[config.mk]
export PLATFORM = ihp-sg13g2
export DESIGN_NAME = fp_add_align
export DESIGN_NICKNAME = d
export VERILOG_FILES = /design/src/rtl/fp_add_align.sv
export SDC_FILE = /design/constraint.sdc
export NUM_CORES = 1
export LEC_CHECK = 0
export BUFFER_PORTS_ARGS = -buffer_cell sg13g2_buf_2
export CORE_ASPECT_RATIO = 0.7
export CORE_MARGIN = 24
export CORE_UTILIZATION = 40
export CTS_CLUSTER_DIAMETER = 30
export DETAILED_ROUTE_END_ITERATION = 16
export PLACE_DENSITY_LB_ADDON = 0.1
export SYNTH_ARGS = -nofsm -noshare
export SYNTH_HDL_FRONTEND = slang
export SYNTH_SLANG_ARGS = --single-unit
[constraint.sdc]
create_clock -name clk -period 1.99 [get_ports clk]
set_input_delay 0.398 -clock clk [delete_from_list [all_inputs] [get_ports clk]]
set_output_delay 0.398 -clock clk [all_outputs]
set_load 0.05 [all_outputs]
[src/rtl/fp_add_align.sv]
// fp_add_align: orders two binary32 operands by magnitude and right-aligns the smaller
//   significand with guard/round/sticky collection.
// Ports: clk/rst, in_valid/in_ready + op_a/op_b/sub in; out_valid/out_ready + sign_a, sign_b,
//   eff_sub, swapped, exp_big, mant_big, mant_small, special out.
// Latency: 2 + ceil(diff/SHIFT_STEP) edges, with the accept edge counted. One pair in flight.
// Backpressure: in_ready is high only in IDLE. Outputs hold in DONE until out_ready.
module fp_add_align #(
  parameter int SHIFT_STEP = 1
) (
  input  logic        clk,
  input  logic        rst,
  input  logic        in_valid,
  output logic        in_ready,
  input  logic [31:0] op_a,
  input  logic [31:0] op_b,
  input  logic        sub,
  output logic        out_valid,
  input  logic        out_ready,
  output logic        sign_a,
  output logic        sign_b,
  output logic        eff_sub,
  output logic        swapped,
  output logic [7:0]  exp_big,
  output logic [26:0] mant_big,
  output logic [26:0] mant_small,
  output logic        special
);

  typedef enum logic [1:0] {IDLE, CMP, SHIFT, DONE} state_t;

  localparam logic [4:0] STEP = 5'(SHIFT_STEP);

  state_t      state_q, state_d;
  logic [31:0] a_q, a_d, b_q, b_d;
  logic        sub_q, sub_d;
  logic [4:0]  rem_q, rem_d;
  logic        sign_a_q, sign_a_d, sign_b_q, sign_b_d;
  logic        eff_sub_q, eff_sub_d, swapped_q, swapped_d, special_q, special_d;
  logic [7:0]  exp_big_q, exp_big_d;
  logic [26:0] mant_big_q, mant_big_d, mant_small_q, mant_small_d;

  // Unpacked operands: a zero exponent field means a denormal or zero,
  // which uses effective exponent 1 and a clear hidden bit.
  logic [7:0]  ea, eb;
  logic [26:0] ma, mb;
  assign ea = (a_q[30:23] == 8'd0) ? 8'd1 : a_q[30:23];
  assign eb = (b_q[30:23] == 8'd0) ? 8'd1 : b_q[30:23];
  assign ma = {(a_q[30:23] != 8'd0), a_q[22:0], 3'b000};
  assign mb = {(b_q[30:23] != 8'd0), b_q[22:0], 3'b000};

  logic        b_bigger;
  logic [7:0]  diff;
  logic [4:0]  diff_clamped;
  assign b_bigger     = {eb, mb} > {ea, ma};
  assign diff         = b_bigger ? (eb - ea) : (ea - eb);
  // Shifting by 27 or more leaves only the sticky bit, so clamping is exact.
  assign diff_clamped = (diff > 8'd27) ? 5'd27 : diff[4:0];

  // Per-cycle shift amount and the mask of the bits it drops.
  logic [4:0]  k;
  logic [26:0] drop_mask;
  assign k         = (rem_q < STEP) ? rem_q : STEP;
  // With k = 27 the shift wraps to 0 and the subtraction gives all ones.
  assign drop_mask = (27'd1 << k) - 27'd1;

  always_comb begin
    state_d      = state_q;
    a_d          = a_q;
    b_d          = b_q;
    sub_d        = sub_q;
    rem_d        = rem_q;
    sign_a_d     = sign_a_q;
    sign_b_d     = sign_b_q;
    eff_sub_d    = eff_sub_q;
    swapped_d    = swapped_q;
    special_d    = special_q;
    exp_big_d    = exp_big_q;
    mant_big_d   = mant_big_q;
    mant_small_d = mant_small_q;
    case (state_q)
      IDLE: begin
        if (in_valid) begin
          a_d     = op_a;
          b_d     = op_b;
          sub_d   = sub;
          state_d = CMP;
        end
      end
      CMP: begin
        sign_a_d     = a_q[31];
        sign_b_d     = b_q[31];
        eff_sub_d    = a_q[31] ^ b_q[31] ^ sub_q;
        special_d    = (a_q[30:23] == 8'hFF) || (b_q[30:23] == 8'hFF);
        swapped_d    = b_bigger;
        exp_big_d    = b_bigger ? eb : ea;
        mant_big_d   = b_bigger ? mb : ma;
        mant_small_d = b_bigger ? ma : mb;
        rem_d        = diff_clamped;
        state_d      = (diff_clamped == 5'd0) ? DONE : SHIFT;
      end
      SHIFT: begin
        // Bit 0 accumulates everything shifted past it (sticky).
        mant_small_d = (mant_small_q >> k)
                     | {26'd0, (|(mant_small_q & drop_mask)) | mant_small_q[0]};
        rem_d        = rem_q - k;
        if (rem_q == k) state_d = DONE;
      end
      DONE: begin
        if (out_ready) state_d = IDLE;
      end
      default: state_d = IDLE;
    endcase
  end

  always_ff @(posedge clk) begin
    if (rst) begin
      state_q      <= IDLE;
      a_q          <= '0;
      b_q          <= '0;
      sub_q        <= 1'b0;
      rem_q        <= '0;
      sign_a_q     <= 1'b0;
      sign_b_q     <= 1'b0;
      eff_sub_q    <= 1'b0;
      swapped_q    <= 1'b0;
      special_q    <= 1'b0;
      exp_big_q    <= '0;
      mant_big_q   <= '0;
      mant_small_q <= '0;
    end else begin
      state_q      <= state_d;
      a_q          <= a_d;
      b_q          <= b_d;
      sub_q        <= sub_d;
      rem_q        <= rem_d;
      sign_a_q     <= sign_a_d;
      sign_b_q     <= sign_b_d;
      eff_sub_q    <= eff_sub_d;
      swapped_q    <= swapped_d;
      special_q    <= special_d;
      exp_big_q    <= exp_big_d;
      mant_big_q   <= mant_big_d;
      mant_small_q <= mant_small_d;
    end
  end

  assign in_ready   = (state_q == IDLE);
  assign out_valid  = (state_q == DONE);
  assign sign_a     = sign_a_q;
  assign sign_b     = sign_b_q;
  assign eff_sub    = eff_sub_q;
  assign swapped    = swapped_q;
  assign special    = special_q;
  assign exp_big    = exp_big_q;
  assign mant_big   = mant_big_q;
  assign mant_small = mant_small_q;

endmodule

[ihp-sg13g2_excerpts/config.mk]
# Some lines of ihp-sg13g2/config.mk
# A value set with ?= is a default, which the design's own settings replace.
export DONT_USE_CELLS += \
sg13g2_lgcp_1 \
sg13g2_sighold \
sg13g2_slgcp_1 \
sg13g2_dfrbp_2
export CORE_MARGIN ?= 17.5
export PLACE_DENSITY ?= 0.65
export MIN_ROUTING_LAYER    ?= Metal2
export MAX_ROUTING_LAYER    ?= Metal5
[ihp-sg13g2_excerpts/tech.lef]
# Some lines of ihp-sg13g2/lef/sg13g2_tech.lef
LAYER Metal2
  TYPE ROUTING ;
  DIRECTION VERTICAL ;
  PITCH 0.48 ;
  WIDTH 0.20 ;
END Metal2
LAYER Metal3
  TYPE ROUTING ;
  DIRECTION HORIZONTAL ;
  PITCH 0.42 ;
  WIDTH 0.20 ;
END Metal3
LAYER Metal4
  TYPE ROUTING ;
  DIRECTION VERTICAL ;
  PITCH 0.48 ;
  WIDTH 0.20 ;
END Metal4
LAYER Metal5
  TYPE ROUTING ;
  DIRECTION HORIZONTAL ;
  PITCH 0.42 ;
  WIDTH 0.20 ;
END Metal5
# Some lines of ihp-sg13g2/lef/sg13g2_stdcell.lef
SITE CoreSite
  CLASS CORE ;
  SIZE 0.48 BY 3.78 ;
END CoreSite
[ihp-sg13g2_excerpts/setRC.tcl]
# Some lines of ihp-sg13g2/setRC.tcl
# kohm/um and pF/um, for estimates until the routed wires are extracted.
set_layer_rc -layer Metal2 -resistance 2.53519E-03 -capacitance 1.69121E-04
set_layer_rc -layer Metal3 -resistance 1.54329E-03 -capacitance 1.82832E-04
set_layer_rc -layer Metal4 -resistance 6.31424E-04 -capacitance 1.66454E-04
set_layer_rc -layer Metal5 -resistance 6.84051E-04 -capacitance 8.57431E-05
set_wire_rc -signal -resistance 2.07259E-03 -capacitance 1.73072E-04
set_wire_rc -clock -resistance 2.48603E-03 -capacitance 1.44812E-04
[ihp-sg13g2_excerpts/cells.lib]
/* An excerpt, not the whole library; the values are those that the flow read. Cells: for some kinds
   of gate, the type with the most instances after synthesis (run 1). It also covers part of the
   worst setup path after synthesis (run 1). Delay tables are given for some arcs of that path, cut
   to the rows and columns near its slews and loads. Of an arc's conditions, only those that set its
   delay on the path are kept. Everything else is left out. */
/* ihp-sg13g2/lib/sg13g2_stdcell_typ_1p20V_25C.lib */
library (sg13g2_stdcell_typ_1p20V_25C) {
  delay_model : table_lookup;
  capacitive_load_unit (1,pf);
  leakage_power_unit : "1pW";
  time_unit : "1ns";
  voltage_unit : "1V";
  nom_temperature : 25;
  nom_voltage : 1.2;
  operating_conditions (sg13g2_stdcell_typ_1p20V_25C) {
    process : 1;
    temperature : 25;
    voltage : 1.2;
  }
  lu_table_template (TIMING_DELAY_7x7ds1) {
    variable_1 : input_net_transition;
    variable_2 : total_output_net_capacitance;
  }
  cell (sg13g2_a221oi_1) {
    area : 14.5152;
    pin (Y) {
      direction : "output";
      function : "!((A1*A2)+(B1*B2)+C1)";
      max_capacitance : 0.3;
      timing () {
        related_pin : "B2";
        timing_sense : negative_unate;
        timing_type : combinational;
        when : "(A1 * !A2 * B1 * !C1)";
        cell_rise (TIMING_DELAY_7x7ds1) {
          index_1 ("0.0186, 0.0966");
          index_2 ("0.001, 0.0234");
          values ( \
            "0.107336, 0.3069", \
            "0.136267, 0.33759" \
          );
        }
      }
    }
    pin (A1) {
      direction : "input";
      capacitance : 0.00296655;
    }
    pin (A2) {
      direction : "input";
      capacitance : 0.00300247;
    }
    pin (B1) {
      direction : "input";
      capacitance : 0.00292453;
    }
    pin (B2) {
      direction : "input";
      capacitance : 0.00302059;
    }
    pin (C1) {
      direction : "input";
      capacitance : 0.0028559;
    }
  }
  cell (sg13g2_buf_4) {
    area : 14.5152;
    pin (X) {
      direction : "output";
      function : "A";
      max_capacitance : 1.2;
      timing () {
        related_pin : "A";
        timing_sense : positive_unate;
        timing_type : combinational;
        cell_rise (TIMING_DELAY_7x7ds1) {
          index_1 ("0.0966, 0.174");
          index_2 ("0.001, 0.0936");
          values ( \
            "0.112562, 0.189354", \
            "0.142069, 0.221334" \
          );
        }
      }
    }
    pin (A) {
      direction : "input";
      capacitance : 0.00370215;
    }
  }
  cell (sg13g2_dfrbpq_1) {
    area : 48.9888;
    cell_leakage_power : 510.516;
    pin (Q) {
      direction : "output";
      function : "IQ";
      max_capacitance : 0.3;
      timing () {
        related_pin : "CLK";
        timing_sense : non_unate;
        timing_type : rising_edge;
        cell_fall (TIMING_DELAY_7x7ds1) {
          index_1 ("0.0186, 0.0966");
          index_2 ("0.001, 0.0234, 0.039");
          values ( \
            "0.154285, 0.209118, 0.243731", \
            "0.191894, 0.246853, 0.281603" \
          );
        }
      }
    }
    pin (CLK) {
      direction : "input";
      capacitance : 0.00276968;
    }
    pin (D) {
      direction : "input";
      capacitance : 0.00141962;
    }
    pin (RESET_B) {
      direction : "input";
      capacitance : 0.00508666;
    }
    ff (IQ,IQN) {
      clear : "RESET_B'";
      clocked_on : "CLK";
      next_state : "D";
    }
  }
  cell (sg13g2_mux2_1) {
    area : 18.144;
    pin (X) {
      direction : "output";
      function : "(!S*A0)+(S*A1)";
      max_capacitance : 0.3;
      timing () {
        related_pin : "S";
        timing_sense : negative_unate;
        timing_type : combinational;
        when : "(A0 * !A1)";
        cell_fall (TIMING_DELAY_7x7ds1) {
          index_1 ("0.0186, 0.0966");
          index_2 ("0.001, 0.0234");
          values ( \
            "0.138607, 0.204684", \
            "0.171992, 0.237997" \
          );
        }
      }
    }
    pin (A0) {
      direction : "input";
      capacitance : 0.00278055;
    }
    pin (A1) {
      direction : "input";
      capacitance : 0.00288461;
    }
    pin (S) {
      direction : "input";
      capacitance : 0.00505031;
    }
  }
  cell (sg13g2_nand2_1) {
    area : 7.2576;
    cell_leakage_power : 81.2456;
    pin (Y) {
      direction : "output";
      function : "!(A*B)";
      max_capacitance : 0.3;
    }
    pin (A) {
      direction : "input";
      capacitance : 0.00288593;
    }
    pin (B) {
      direction : "input";
      capacitance : 0.00297812;
    }
  }
  cell (sg13g2_nor2_1) {
    area : 7.2576;
    cell_leakage_power : 82.9235;
    pin (Y) {
      direction : "output";
      function : "!(A+B)";
      max_capacitance : 0.3;
    }
    pin (A) {
      direction : "input";
      capacitance : 0.00304068;
    }
    pin (B) {
      direction : "input";
      capacitance : 0.00291906;
    }
  }
  cell (sg13g2_nor4_2) {
    area : 21.7728;
    pin (Y) {
      direction : "output";
      function : "!(A+B+C+D)";
      max_capacitance : 0.6;
      timing () {
        related_pin : "B";
        timing_sense : negative_unate;
        timing_type : combinational;
        cell_rise (TIMING_DELAY_7x7ds1) {
          index_1 ("0.0966, 0.174");
          index_2 ("0.001, 0.0468");
          values ( \
            "0.131772, 0.407908", \
            "0.148284, 0.429142" \
          );
        }
      }
    }
    pin (A) {
      direction : "input";
      capacitance : 0.00575888;
    }
    pin (B) {
      direction : "input";
      capacitance : 0.00571716;
    }
    pin (C) {
      direction : "input";
      capacitance : 0.00567206;
    }
    pin (D) {
      direction : "input";
      capacitance : 0.00553397;
    }
  }
  cell (sg13g2_xnor2_1) {
    area : 14.5152;
    pin (Y) {
      direction : "output";
      function : "!(A^B)";
      max_capacitance : 0.3;
      timing () {
        related_pin : "B";
        timing_sense : non_unate;
        timing_type : combinational;
        cell_rise (TIMING_DELAY_7x7ds1) {
          index_1 ("0.0186, 0.0966");
          index_2 ("0.001, 0.0234");
          values ( \
            "0.04714, 0.18021", \
            "0.0754391, 0.216223" \
          );
        }
      }
    }
    pin (A) {
      direction : "input";
      capacitance : 0.00562179;
    }
    pin (B) {
      direction : "input";
      capacitance : 0.00508831;
    }
  }
}
# [Word-level counts from Yosys, hierarchy flattened]
# Index checks and enable logic that the tools add are counted.
[op_classes] addsub=4 n_lt_le_gt_ge=3 n_eq_ne=9 n_shift=2 muxes=15 bitwise_logic=5 reduce_logical=11
[ops] operator="$mux W27" count=2
[ops] operator="$pmux W27 S2" count=1
[ops] operator="$gt A35 B35 Y1" count=1
[ops] operator="$mux W8" count=4
[ops] operator="$and A27 B27 Y27" count=1
[ops] operator="$or A27 B1 Y27" count=1
[ops] operator="$reduce_or A27 Y1" count=1
[ops] operator="$shl A1 B5 Y27 const A" count=1
[ops] operator="$shr A27 B5 Y27" count=1
[ops] operator="$sub A27 B1 Y27 const B" count=1
[ops] operator="$eq A8 B8 Y1 const B" count=2
[ops] operator="$logic_not A8 Y1" count=2
[ops] operator="$reduce_bool A8 Y1" count=2
[ops] operator="$sub A8 B8 Y8" count=2
[ops] operator="$mux W5" count=2
[ops] operator="$pmux W5 S2" count=1
[ops] operator="$gt A8 B5 Y1 const B" count=1
[ops] operator="$pmux W2 S4" count=1
[ops] operator="$mux W2" count=3
[ops] operator="$eq A5 B5 Y1" count=1
[ops] operator="$logic_not A5 Y1" count=1
[ops] operator="$lt A5 B1 Y1 const B" count=1
[ops] operator="$sub A5 B5 Y5" count=1
[ops] operator="$eq A2 B2 Y1 const B" count=2
[ops] operator="11 further kinds" count=13
[totals] reg_bits=139 input_bits=69 output_inout_bits=69 word_cells=62

# [Depth between registers and ports, before layout]
# Gate-level depths: netlist (run 1).
[logic_depth] depth_word=9 ltp_mapped=15 mapped_depth_nobuf=10

# [Worst setup path before layout (run 1)]
# Ideal clock, no wire load.
[synth_timing] path_type="register to register" from="register a_q[25]" to="register rem_q[0]" setup_ps=138 t_arrival_ps=1858 t_required_ps=1852 path_slack_ps=-6 path_stages_with_launch=13 path_buffers=2 period_less_slack_ps=1996 path_cell_list="dfrbpq_1 buf_4 or4_1 nor4_2 xor2_1 nor4_2 nor2_1 a221oi_1 buf_4 mux2_1 xnor2_1 a21oi_2 a221oi_1"
[synth_between] elab_chain_len=7 elab_cells_between_ends=10 classes_between="add/sub (2); order compare (2); mux (4); reduce/logical (2)"
[synth_lines] item="from (decl)" line="34" rtl="logic [31:0] a_q, a_d, b_q, b_d;"
[synth_lines] item="from (signal assigned)" line="118" rtl="a_q <= '0;"
[synth_lines] item="from (signal assigned)" line="132" rtl="a_q <= a_d;"
[synth_lines] item="$logic_not A8 Y1" line="46" rtl="assign ea = (a_q[30:23] == 8'd0) ? 8'd1 : a_q[30:23];"
[synth_lines] item="$mux W8" line="46"
[synth_lines] item="$gt A35 B35 Y1 / $sub A8 B8 Y8 (equally long branches)" line="54, 55"
[synth_lines] item="$mux W8 *" line="55" rtl="assign diff = b_bigger ? (eb - ea) : (ea - eb);"
[synth_lines] item="$gt A8 B5 Y1" line="57" rtl="assign diff_clamped = (diff > 8'd27) ? 5'd27 : diff[4:0];"
[synth_lines] item="$mux W5 *" line="57"
[synth_lines] item="$pmux W5 S2 *" line="80" rtl="case (state_q)"
[synth_lines] item="to (signal assigned)" line="135" rtl="rem_q <= rem_d;"
[synth_lines] item="to (decl)" line="36" rtl="logic [4:0] rem_q, rem_d;"
# Mark *: on every way between the ends. The rest lies on a longest branch, timed or not.
# A chain may end at the register's enable or synchronous reset.

# [Worst setup path after layout (run 1)]
[layout_timing] from="register a_q[26]" to="register rem_q[1]"
# The elaborated chain is that of the path after synthesis.

# [Cells and area after synthesis (run 1), for the excerpt's cell types]
[synth_cell_usage] lib_cell="nand2_1" count=183 area_um2=1328.1
[synth_cell_usage] lib_cell="dfrbpq_1" count=136 area_um2=6662.5
[synth_cell_usage] lib_cell="nor2_1" count=112 area_um2=812.9
[synth_cell_usage] lib_cell="mux2_1" count=39 area_um2=707.6
[synth_cell_usage] lib_cell="a221oi_1" count=29 area_um2=420.9
[synth_cell_usage] lib_cell="xnor2_1" count=18 area_um2=261.3
[synth_cell_usage] lib_cell="buf_4" count=7 area_um2=101.6
[synth_cell_usage] lib_cell="nor4_2" count=6 area_um2=130.6
[synth_cell_usage] lib_cell="types not in the excerpt (25)" count=484 area_um2=4381.2
[synth_cell_usage] lib_cell="all cells" count=1014 area_um2=14806.7

# [Worst setup path after synthesis (run 1), arc by arc]
# Ideal clock, no wire load.
[synth_path_start] path_type="register to register" launch_clock_arrival_ns=0.0000
[synth_path_arcs] lib_cell="dfrbpq_1" pins="CLK to Q" edge_in_out="rise to fall" input_transition_ns=0.0000 load_cap_pF=0.0036 cell_delay_ns=0.1515
[synth_path_arcs] lib_cell="buf_4" pins="A to X" edge_in_out="fall to fall" input_transition_ns=0.0218 load_cap_pF=0.0329 cell_delay_ns=0.0861
[synth_path_arcs] lib_cell="or4_1" pins="A to X" edge_in_out="fall to fall" input_transition_ns=0.0397 load_cap_pF=0.0120 cell_delay_ns=0.2359
[synth_path_arcs] lib_cell="nor4_2" pins="C to Y" edge_in_out="fall to rise" input_transition_ns=0.0706 load_cap_pF=0.0161 cell_delay_ns=0.1983
[synth_path_arcs] lib_cell="xor2_1" pins="A to X" edge_in_out="rise to fall" input_transition_ns=0.1971 load_cap_pF=0.0115 cell_delay_ns=0.1525
[synth_path_arcs] lib_cell="nor4_2" pins="B to Y" edge_in_out="fall to rise" input_transition_ns=0.1043 load_cap_pF=0.0115 cell_delay_ns=0.1970
[synth_path_arcs] lib_cell="nor2_1" pins="B to Y" edge_in_out="rise to fall" input_transition_ns=0.1667 load_cap_pF=0.0058 cell_delay_ns=0.0744
[synth_path_arcs] lib_cell="a221oi_1" pins="A2 to Y" edge_in_out="fall to rise" input_transition_ns=0.0523 load_cap_pF=0.0039 cell_delay_ns=0.1572
[synth_path_arcs] lib_cell="buf_4" pins="A to X" edge_in_out="rise to rise" input_transition_ns=0.1222 load_cap_pF=0.0218 cell_delay_ns=0.1397
[synth_path_arcs] lib_cell="mux2_1" pins="S to X" edge_in_out="rise to fall" input_transition_ns=0.0430 load_cap_pF=0.0051 cell_delay_ns=0.1610
[synth_path_arcs] lib_cell="xnor2_1" pins="B to Y" edge_in_out="fall to rise" input_transition_ns=0.0423 load_cap_pF=0.0087 cell_delay_ns=0.1021
[synth_path_arcs] lib_cell="a21oi_2" pins="A1 to Y" edge_in_out="rise to fall" input_transition_ns=0.1069 load_cap_pF=0.0059 cell_delay_ns=0.0783
[synth_path_arcs] lib_cell="a221oi_1" pins="B2 to Y" edge_in_out="fall to rise" input_transition_ns=0.0520 load_cap_pF=0.0014 cell_delay_ns=0.1234
[synth_capture] t_arrival_ns=1.8576 t_required_ns=1.8517 path_slack_ns=-0.0059

==> results.yml, run 1 <==
cts:
  clock_path_buffers: 3
  cts_sinks: 136
  cts_htree_levels: 5
  cts_tree: "done"
  numCtsBuffers: 49
  path_clk_slew_ps: 30
  cts_root_buffer: "buf_8"
  clock_latency_ps: 370
timing:
  fin_setup_tns_ps: -1582
  whs_ps: 195.3
  worstMarginPinSlew_ps: 388.5
  setup_violations: 41
  slew-limit-headroom: 0.8451
  fin_crit_ps: 2091
  fmax_mhz: 478.1
  rsz0062_at_grt: "yes"
  worst_slack_ps: -101.5
  fin_skew_ps: 7.828
  final-hold-violation-count: 0
  min_period_over_period: 1.051
  slew_violations: 0
  drv_fanout: 1
run_status:
  failed_checks: "max-fanout violations, negative setup slack"
  status: "complete, but fails checks"
logic_synthesis:
  netlist_area_um2: 14810
  synth.most_common_cell: "nand2_1"
  synth_cell_types: 33
  synth_cells: 1014
  ys_seq_area_frac: 0.4500
  synthFlopType: "dfrbpq_1"
  ys_warn_count: 1
  yosys-top-cells-area: "dfrbpq_1 (45%), nand2_1 (9.0%), a21oi_1 (6.4%), nor2_1 (5.5%), mux2_1 (4.8%)"
  netlist.area_leader.share: 0.4500
  ys_ff_latch: 136
  yosys.area.top_type: "dfrbpq_1"
  avgSynthCellArea_um2: 14.60
  netlist_top_cells_count: "nand2_1 (183), dfrbpq_1 (136), nor2_1 (112), a21oi_1 (104), buf_1 (74)"
global_route:
  grt_use_total: 0.08511
  grt_max_degree: 17
  grt_overflow_total: 0
  antenna_found_initial: 0
  grt_pass1_wl_um: 57760
  grt_pass1_vias: 8733
worst_setup_path:
  crit_arrival_ps: 2320
  cp.required_ps: 2220
  end_kind: "register"
  crit_path_max_fanout: 3
  r2r_slack_ps: -100
  path_class: "register to register"
  cp-start-kind: "register"
finish:
  fin_nets: 1576
  n_antenna_cell: 0
  syn_to_final_growth_pct: 35.98
  fin_cells: 1513
  fin_area_um2: 20130
  drive_above_1_share: 0.1771
drt:
  ant_nets: 0
  drc: 0
  wl_metal4_um: 529
  num_vias: 8148
  top_layer_used: "Metal4"
  drt_iter0_drc: 364
  wl_metal2_um: 18400
  first_pass_iters: 4
  vias_per_cell: 5.385
  route.metal3.wl_um: 18660
  drt-total-wl_um: 37590
  avgRoutedWirePerCell_um: 24.84
placement:
  placed_area_um2: 18050
  numPortBuffers: 134
  place_inst: 1423
  place.gp.congestion: 0.5222
  place_hpwl_um: 30180
  preCtsSetupSlack_ps: -255.5
power:
  p_per_area_nw_per_um2: 553.6
  irDropWorstVdd_mv: 12.10
  p_sw_w: 0.003098
  power_frac_seq: 0.392
  intPower_w: 0.008046
  combPwrFrac: 0.299
  p_clk_frac: 0.308
  cellLeakagePower_nw: 1072
  swShare: 0.2780
floorplan:
  fp.dieArea_um2: 58090
  start_util: 0.4156
  ios: 138
  nWellTaps: 0
  core-area_um2: 35630
  die_y_um: 209.0
  die_w_um: 278.0
  num_rows: 41
job:
  maxCapViolCount: 0
hold_path:
  hold_class: "primary input to register"
## per-stage QoR
stage | util | power (W)
after floorplan | - | 0.006375
after global placement | 0.5064 | 0.007434
after detailed placement | 0.5064 | 0.007455
after CTS | 0.5576 | 0.01107
after global routing | 0.5650 | 0.01165
final | 0.5650 | 0.01115
## repair_timing
item,4_1_cts,5_1_grt
hold buffers,0,0
setup endpoints to repair,57,58
gates resized for setup,18,32
pin swaps,16,19
setup buffers,23,12
## sequential cells by signal (all words and copies together), names as in the netlist, 2 cells and up
signal,count
state_q,2
exp_big,8
mant_small,27
mant_big,24
rem_q,5
b_q,32
a_q,32
## power by group through the flow
stage	registers, W	clock network (W)	logic (W)
floorplan	0.00466	0	0.00172
global placement	0.00440	0	0.00304
finish	0.00437	0.00344	0.00333
global route	0.00441	0.00360	0.00364
detailed placement	0.00440	0	0.00305
CTS	0.00438	0.00346	0.00323
## worst max-delay path, cell delays in order (launching register included)
cell      delay (ps)
dfrbpq_2         190
or4_1            220
buf_2            100
nor4_2           140
xor2_1           140
nor4_2           210
nor2_2            90
a221oi_1         150
buf_2            130
buf_8             80
mux2_1           160
xnor2_1          130
a21oi_2          100
a221oi_1         120
## per-layer routing
| metal | vias to the layer above | track usage |
|---|---|---|
| Metal2 | 3691 | 0.1845 |
| Metal4 | 0 | 0.0004378 |
| Metal3 | 81 | 0.1574 |
| Metal1 | 4376 | - |
| Metal5 | - | 0 |
## layout by cell type (no fill, tap or decap), drive strengths merged, types with 11 or more instances in the layout
| master | n |
|---|---|
| mux2 | 39 |
| dfrbpq | 136 |
| xnor2 | 18 |
| nand2 | 183 |
| nand3 | 19 |
| a21oi | 106 |
| o21ai | 54 |
| a22oi | 16 |
| buf | 449 |
| nand2b | 27 |
| tiehi | 136 |
| nor4 | 13 |
| nor2 | 112 |
| a221oi | 29 |
| xor2 | 14 |
| nand4 | 11 |
| inv | 52 |
| nor2b | 21 |
| nor3 | 48 |
## kinds of logic (layout without fill, tap and decap cells)
kind of cell,after synthesis,count (layout),share of synthesized area
buf+inv,139,501,0.07279
flops,136,136,0.4500
mux,39,39,0.04779
other cells,2,139,0.0009803
compound gates,209,209,0.1423
simple gates,457,457,0.2548
xor+xnor,32,32,0.03137
## final cells by class
cell class,count,area [µm²]
Clock inverter,8,43.55
Sequential cell,136,6675
Timing Repair Buffer,400,3458
Inverter,44,239.5
Tie cell,139,1009
Clock buffer,49,1504
Fill cell,2063,15500
Multi-Input combinational cell,737,7205
## worst paths after layout
kind / from / endpoint / cells after the start
worst max register to register: a_q[26] / rem_q[1] / 13
worst min-delay path: op_a[17] / a_q[17] / 3
worst min register to register: swapped / swapped / 2
worst max-delay path: a_q[26] / rem_q[1] / 13
(Power assumes the default switching activity.)
==> run 2: changes to the inputs <==
==> constraint.sdc (replaced) <==
create_clock -name clk -period 2.2 [get_ports clk]
set_input_delay 0.44 -clock clk [delete_from_list [all_inputs] [get_ports clk]]
set_output_delay 0.44 -clock clk [all_outputs]
set_load 0.05 [all_outputs]
==> run 2 against run 1 <==
Against the previous run: the run ends with max-fanout violations unresolved; core utilization is 2.8 points lower; die area stayed put; global-route usage is 0.26 points lower; non-clock buffer count is 100 lower; highest routed layer unchanged.
==> results.yml, run 2 (synthesized netlist as in run 1, its figures left out) <==
floorplan:
  num_rows: 41
  die_y_um: 209.0
  nWellTaps: 0
  start_util: 0.4156
  ios: 138
  fp.dieArea_um2: 58090
  core-area_um2: 35630
  die_w_um: 278.0
placement:
  placed_area_um2: 17390
  place_inst: 1340
  place.gp.congestion: 0.5171
  numPortBuffers: 134
  place_hpwl_um: 29240
finish:
  fillerInstances: 2113
  layout_common_cells: "nand2_1 (182), buf_2 (152), buf_1 (138), tiehi (136), dfrbpq_1 (126)"
  fin_area_um2: 19140
  syn_to_final_growth_pct: 29.25
  fin_nets: 1476
  drive_above_1_share: 0.1656
  final_common_cell: "nand2_1"
  fin_cells: 1413
  n_antenna_cell: 0
  utilization: 0.5371
power:
  swShare: 0.2774
  p_per_area_nw_per_um2: 510.6
  p_clk_frac: 0.319
  combPwrFrac: 0.274
  intPower_w: 0.007060
  p_sw_w: 0.002711
  irDropWorstVdd_mv: 9.019
  cellLeakagePower_nw: 1119
  power_frac_seq: 0.407
timing:
  min_period_over_period: 0.9522
  worstMarginPinSlew_ps: 396.4
  drv_fanout: 1
  setup_violations: 0
  fin_crit_ps: 2095
  fmax_mhz: 477.3
  slew-limit-headroom: 0.8419
  final-hold-violation-count: 0
  slew_violations: 0
  fin_skew_ps: 9.124
  rsz0062_at_grt: "yes"
worst_setup_path:
  cp-start-kind: "register"
  cp_slowest_cell: "dfrbpq_1"
  crit_path_max_fanout: 8
  path_class: "register to register"
  crit_arrival_ps: 2320
  crit_path_max_incr_delay_ps: 290
  path_cells: "nor3_1, a21oi_2, buf_1, buf_1, a21oi_1, o21ai_1, nand3_1, a221oi_1, xnor2_1, nand4_1, buf_4, o21ai_1, a221oi_1"
  end_kind: "register"
  cp.required_ps: 2430
global_route:
  grt_pass1_wl_um: 56030
  grt_pass1_vias: 8367
  grt_overflow_total: 0
  grt_use_total: 0.08250
  grt_max_degree: 17
  antenna_found_initial: 0
run_status:
  failed_checks: "max-fanout violations"
  status: "complete, but fails checks"
drt:
  vias_per_cell: 5.483
  first_pass_iters: 4
  wl_metal2_um: 17780
  wl_metal4_um: 728
  drc: 0
  avgRoutedWirePerCell_um: 25.87
  num_vias: 7747
  route.metal3.wl_um: 18050
  drt-total-wl_um: 36560
  drt_iter0_drc: 314
  ant_nets: 0
cts:
  numCtsBuffers: 49
  cts_htree_levels: 5
  clock_latency_ps: 370
  cts_root_buffer: "buf_8"
  path_clk_slew_ps: 30
  cts_sinks: 136
  cts_tree: "done"
  clock_path_buffers: 3
hold_path:
  hold_class: "primary input to register"
job:
  maxCapViolCount: 0
-- run 2: changes by cell type in the layout (fill, tap and decap cells not counted), sizes merged --
cell	delta
buf	-100
-- run 2: path summary, 6_finish.rpt --
| kind | from | end | slack [ps] | cells after the start |
|---|---|---|---|---|
| worst min register to register | swapped | swapped | 300 | 2 |
| worst max register to register | b_q[26] | rem_q[4] | 110 | 13 |
| worst min-delay path | op_a[28] | a_q[28] | 240 | 3 |
| worst max-delay path | b_q[26] | rem_q[4] | 110 | 13 |
-- run 2: power by group through the flow --
stage	Combinational, W	Clock (W)	Sequential, W
after floorplan	0.00155	0	0.00421
after global placement	0.00259	0	0.00400
after detailed placement	0.00260	0	0.00400
after CTS	0.00262	0.00314	0.00398
after global routing	0.00294	0.00326	0.00401
final	0.00268	0.00311	0.00398
-- run 2: metrics by stage --
stage	hold slack (ps)	setup WS [ps]	power [W]	setup TNS, ps
2_1_floorplan	285.5	204.1	0.005767	0
3_3_place_gp	289.9	-65.94	0.006583	-332.9
3_5_place_dp	292.0	-123.9	0.006603	-1308
4_1_cts	211.3	3.536	0.009742	0
5_1_grt	207.3	-36.04	0.01021	-124.1
6_report	237.0	105.1	0.009772	0
-- run 2: cell type report --
class,instances,area [µm²],area share
multi-input combinational,737,7082,0.3700
sequential,136,6681,0.3491
timing repair buffer,300,2580,0.1348
clock buffer,49,1504,0.07859
tie,139,1009,0.05271
inverter,44,239.5,0.01251
clock inverter,8,43.55,0.002275
-- run 2: metal layers --
layer   part of all wire  vias to the layer above  GRT usage
Metal1                 -                     4186          -
Metal2              0.49                     3465     0.1819
Metal4             0.020                        0          0
Metal5                 0                        -          0
Metal3              0.49                       96     0.1505
-- run 2: critical path: cells and delay by family, from the launching register on --
family | cells | cell delay [ps]
xor+xnor | 1 | 130
simple gates | 3 | 400
compound gates | 6 | 820
flops | 1 | 290
buf+inv | 3 | 310
-- run 2: repair_timing --
action / 4_1_cts / 5_1_grt
gates cloned: 0 / 0
gates resized for setup: 2 / 18
pin swaps: 2 / 20
hold buffers: 0 / 0
setup buffers: 2 / 15
endpoints found under the setup margin: 32 / 53
==> run 3: changes to the inputs <==
--- a/config.mk
+++ b/config.mk
@@ -12,6 +12,7 @@
 export CTS_CLUSTER_DIAMETER = 30
 export DETAILED_ROUTE_END_ITERATION = 16
 export PLACE_DENSITY_LB_ADDON = 0.1
+export REMOVE_ABC_BUFFERS = 1
 export SYNTH_ARGS = -nofsm -noshare
 export SYNTH_HDL_FRONTEND = slang
 export SYNTH_SLANG_ARGS = --single-unit
==> run 3 against run 2 <==
Against the previous run: fmax is 4.4% lower; first-iteration DRC count is 6.7% lower; wire length is 1.2% higher; sequential power hardly changed; the run still ends with max-fanout violations unresolved; critical path depth is 2 lower; clock power hardly changed; hold slack better by 2.3 ps; critical endpoint is now rem_q[1]; power is 3.0% higher; non-clock buffer count is 4 higher; combinational power is 11% higher.
==> results.yml, run 3 (synthesized netlist as in run 1, its figures left out) <==
run_status:
  status: "complete, but fails checks"
  failed_checks: "max-fanout violations"
floorplan:
  fp.dieArea_um2: 58090
  die_w_um: 278.0
  start_util: 0.4156
  ios: 138
  die_y_um: 209.0
  nWellTaps: 0
  num_rows: 41
  core-area_um2: 35630
timing:
  slew_violations: 0
  setup_violations: 0
  fmax_mhz: 456.4
  worstMarginPinSlew_ps: 510.9
  fin_skew_ps: 5.978
  slew-limit-headroom: 0.7963
  min_period_over_period: 0.9959
  final-hold-violation-count: 0
  drv_fanout: 1
  fin_crit_ps: 2191
  fin_setup_tns_ps: 0
  rsz0062_at_grt: "yes"
drt:
  avgRoutedWirePerCell_um: 26.10
  drt-total-wl_um: 36980
  ant_nets: 0
  num_vias: 7734
  drt_iter0_drc: 293
  drc: 0
  vias_per_cell: 5.458
  first_pass_iters: 4
finish:
  utilization: 0.5486
  fin_nets: 1480
  final_common_cell: "nand2_1"
  layout_common_cells: "nand2_1 (173), buf_2 (153), tiehi (136), buf_1 (136), dfrbpq_1 (126)"
  syn_to_final_growth_pct: 32.02
  drive_above_1_share: 0.1983
  fin_area_um2: 19550
  n_antenna_cell: 0
global_route:
  grt_pass1_vias: 8383
  grt_use_total: 0.08254
  grt_max_degree: 17
  antenna_found_initial: 0
  grt_pass1_wl_um: 55790
  grt_overflow_total: 0
placement:
  place.gp.congestion: 0.5328
  placed_area_um2: 17300
  numPortBuffers: 134
  place_hpwl_um: 29080
cts:
  cts_hold_buf: 0
  cts_sinks: 136
  clock_path_buffers: 3
  cts_root_buffer: "buf_8"
  numCtsBuffers: 49
  cts_tree: "done"
  path_clk_slew_ps: 30
  cts_htree_levels: 5
  clock_latency_ps: 370
hold_path:
  hold_class: "primary input to register"
worst_setup_path:
  crit_path_max_fanout: 3
  end_kind: "register"
  cp.required_ps: 2420
  crit_arrival_ps: 2420
  path_class: "register to register"
  cp-start-kind: "register"
job:
  maxCapViolCount: 0
power:
  irDropWorstVdd_mv: 9.901
  cellLeakagePower_nw: 1102
  p_per_area_nw_per_um2: 514.8
[run 3: cell types whose count changed in the layout (fill, tap and decap cells not counted), moves of 2 or more]
cell / before / now
a21oi_2: 2 / 6
nor2_1: 111 / 91
nor3_2: 1 / 8
a21oi_1: 104 / 100
buf_16: 16 / 21
nand2_1: 182 / 173
nor2_2: 1 / 21
nand2_2: 1 / 10
buf_1: 138 / 136
nor3_1: 47 / 40
[run 3: worst paths after layout]
kind | start | to | slack (ps) | cells after the start
setup / recovery | a_q[28] | rem_q[1] | 9 | 11
hold / removal | op_b[29] | b_q[29] | 240 | 3
setup reg to reg | a_q[28] | rem_q[1] | 9 | 11
hold reg to reg | sign_b | sign_b | 300 | 2
[run 3: cell type report]
type	count	area [µm²]
Timing Repair Buffer	304	2811
Multi-Input combinational cell	737	7261
Sequential cell	136	6681
Inverter	44	239.5
Clock buffer	49	1504
Tie cell	139	1009
Clock inverter	8	43.55
Fill cell	2109	16080
[run 3: report_power, final]
part	switching, W	internal (W)
Sequential	0.000190	0.00379
Combinational	0.00167	0.00131
Clock	0.000943	0.00216
Total	0.00280	0.00726
[run 3: worst max-delay path: stages (launching register included)]
cell      delay [ps]
dfrbpq_1         210
or4_1            210
nor4_2           200
xor2_1           180
nor4_2           240
nor2_2            90
a221oi_1         230
buf_2            140
mux2_1           160
xnor2_1          120
a21oi_2          100
a221oi_1         140
[run 3: routing by layer]
| layer | track usage | wire [µm] | vias to the layer above |
|---|---|---|---|
| Metal1 | - | - | 4191 |
| Metal2 | 0.1757 | 18220 | 3488 |
| Metal3 | 0.1551 | 18440 | 55 |
| Metal4 | 0.0005107 | 320 | 0 |
| Metal5 | 0 | 0 | - |
[run 3: repair_timing]
action | in CTS | in global routing
pin swaps | 5 | 39
setup buffers | 2 | 27
resized for setup | 0 | 83
endpoints found under the setup margin | 35 | 57
hold endpoints to repair | 0 | 0
[run 3: through the flow]
step           cells  hold slack [ps]  worst slack (ps)  power (W)
6_report        1417            239.2             9.094    0.01006
5_1_grt         1417            213.3            -145.2    0.01051
4_1_cts         1390            216.7            0.8711   0.009700
3_5_place_dp    1331            292.9             25.63   0.006577
3_3_place_gp    1331            290.5             29.22   0.006560
2_1_floorplan   1056            279.0             -2186   0.005781
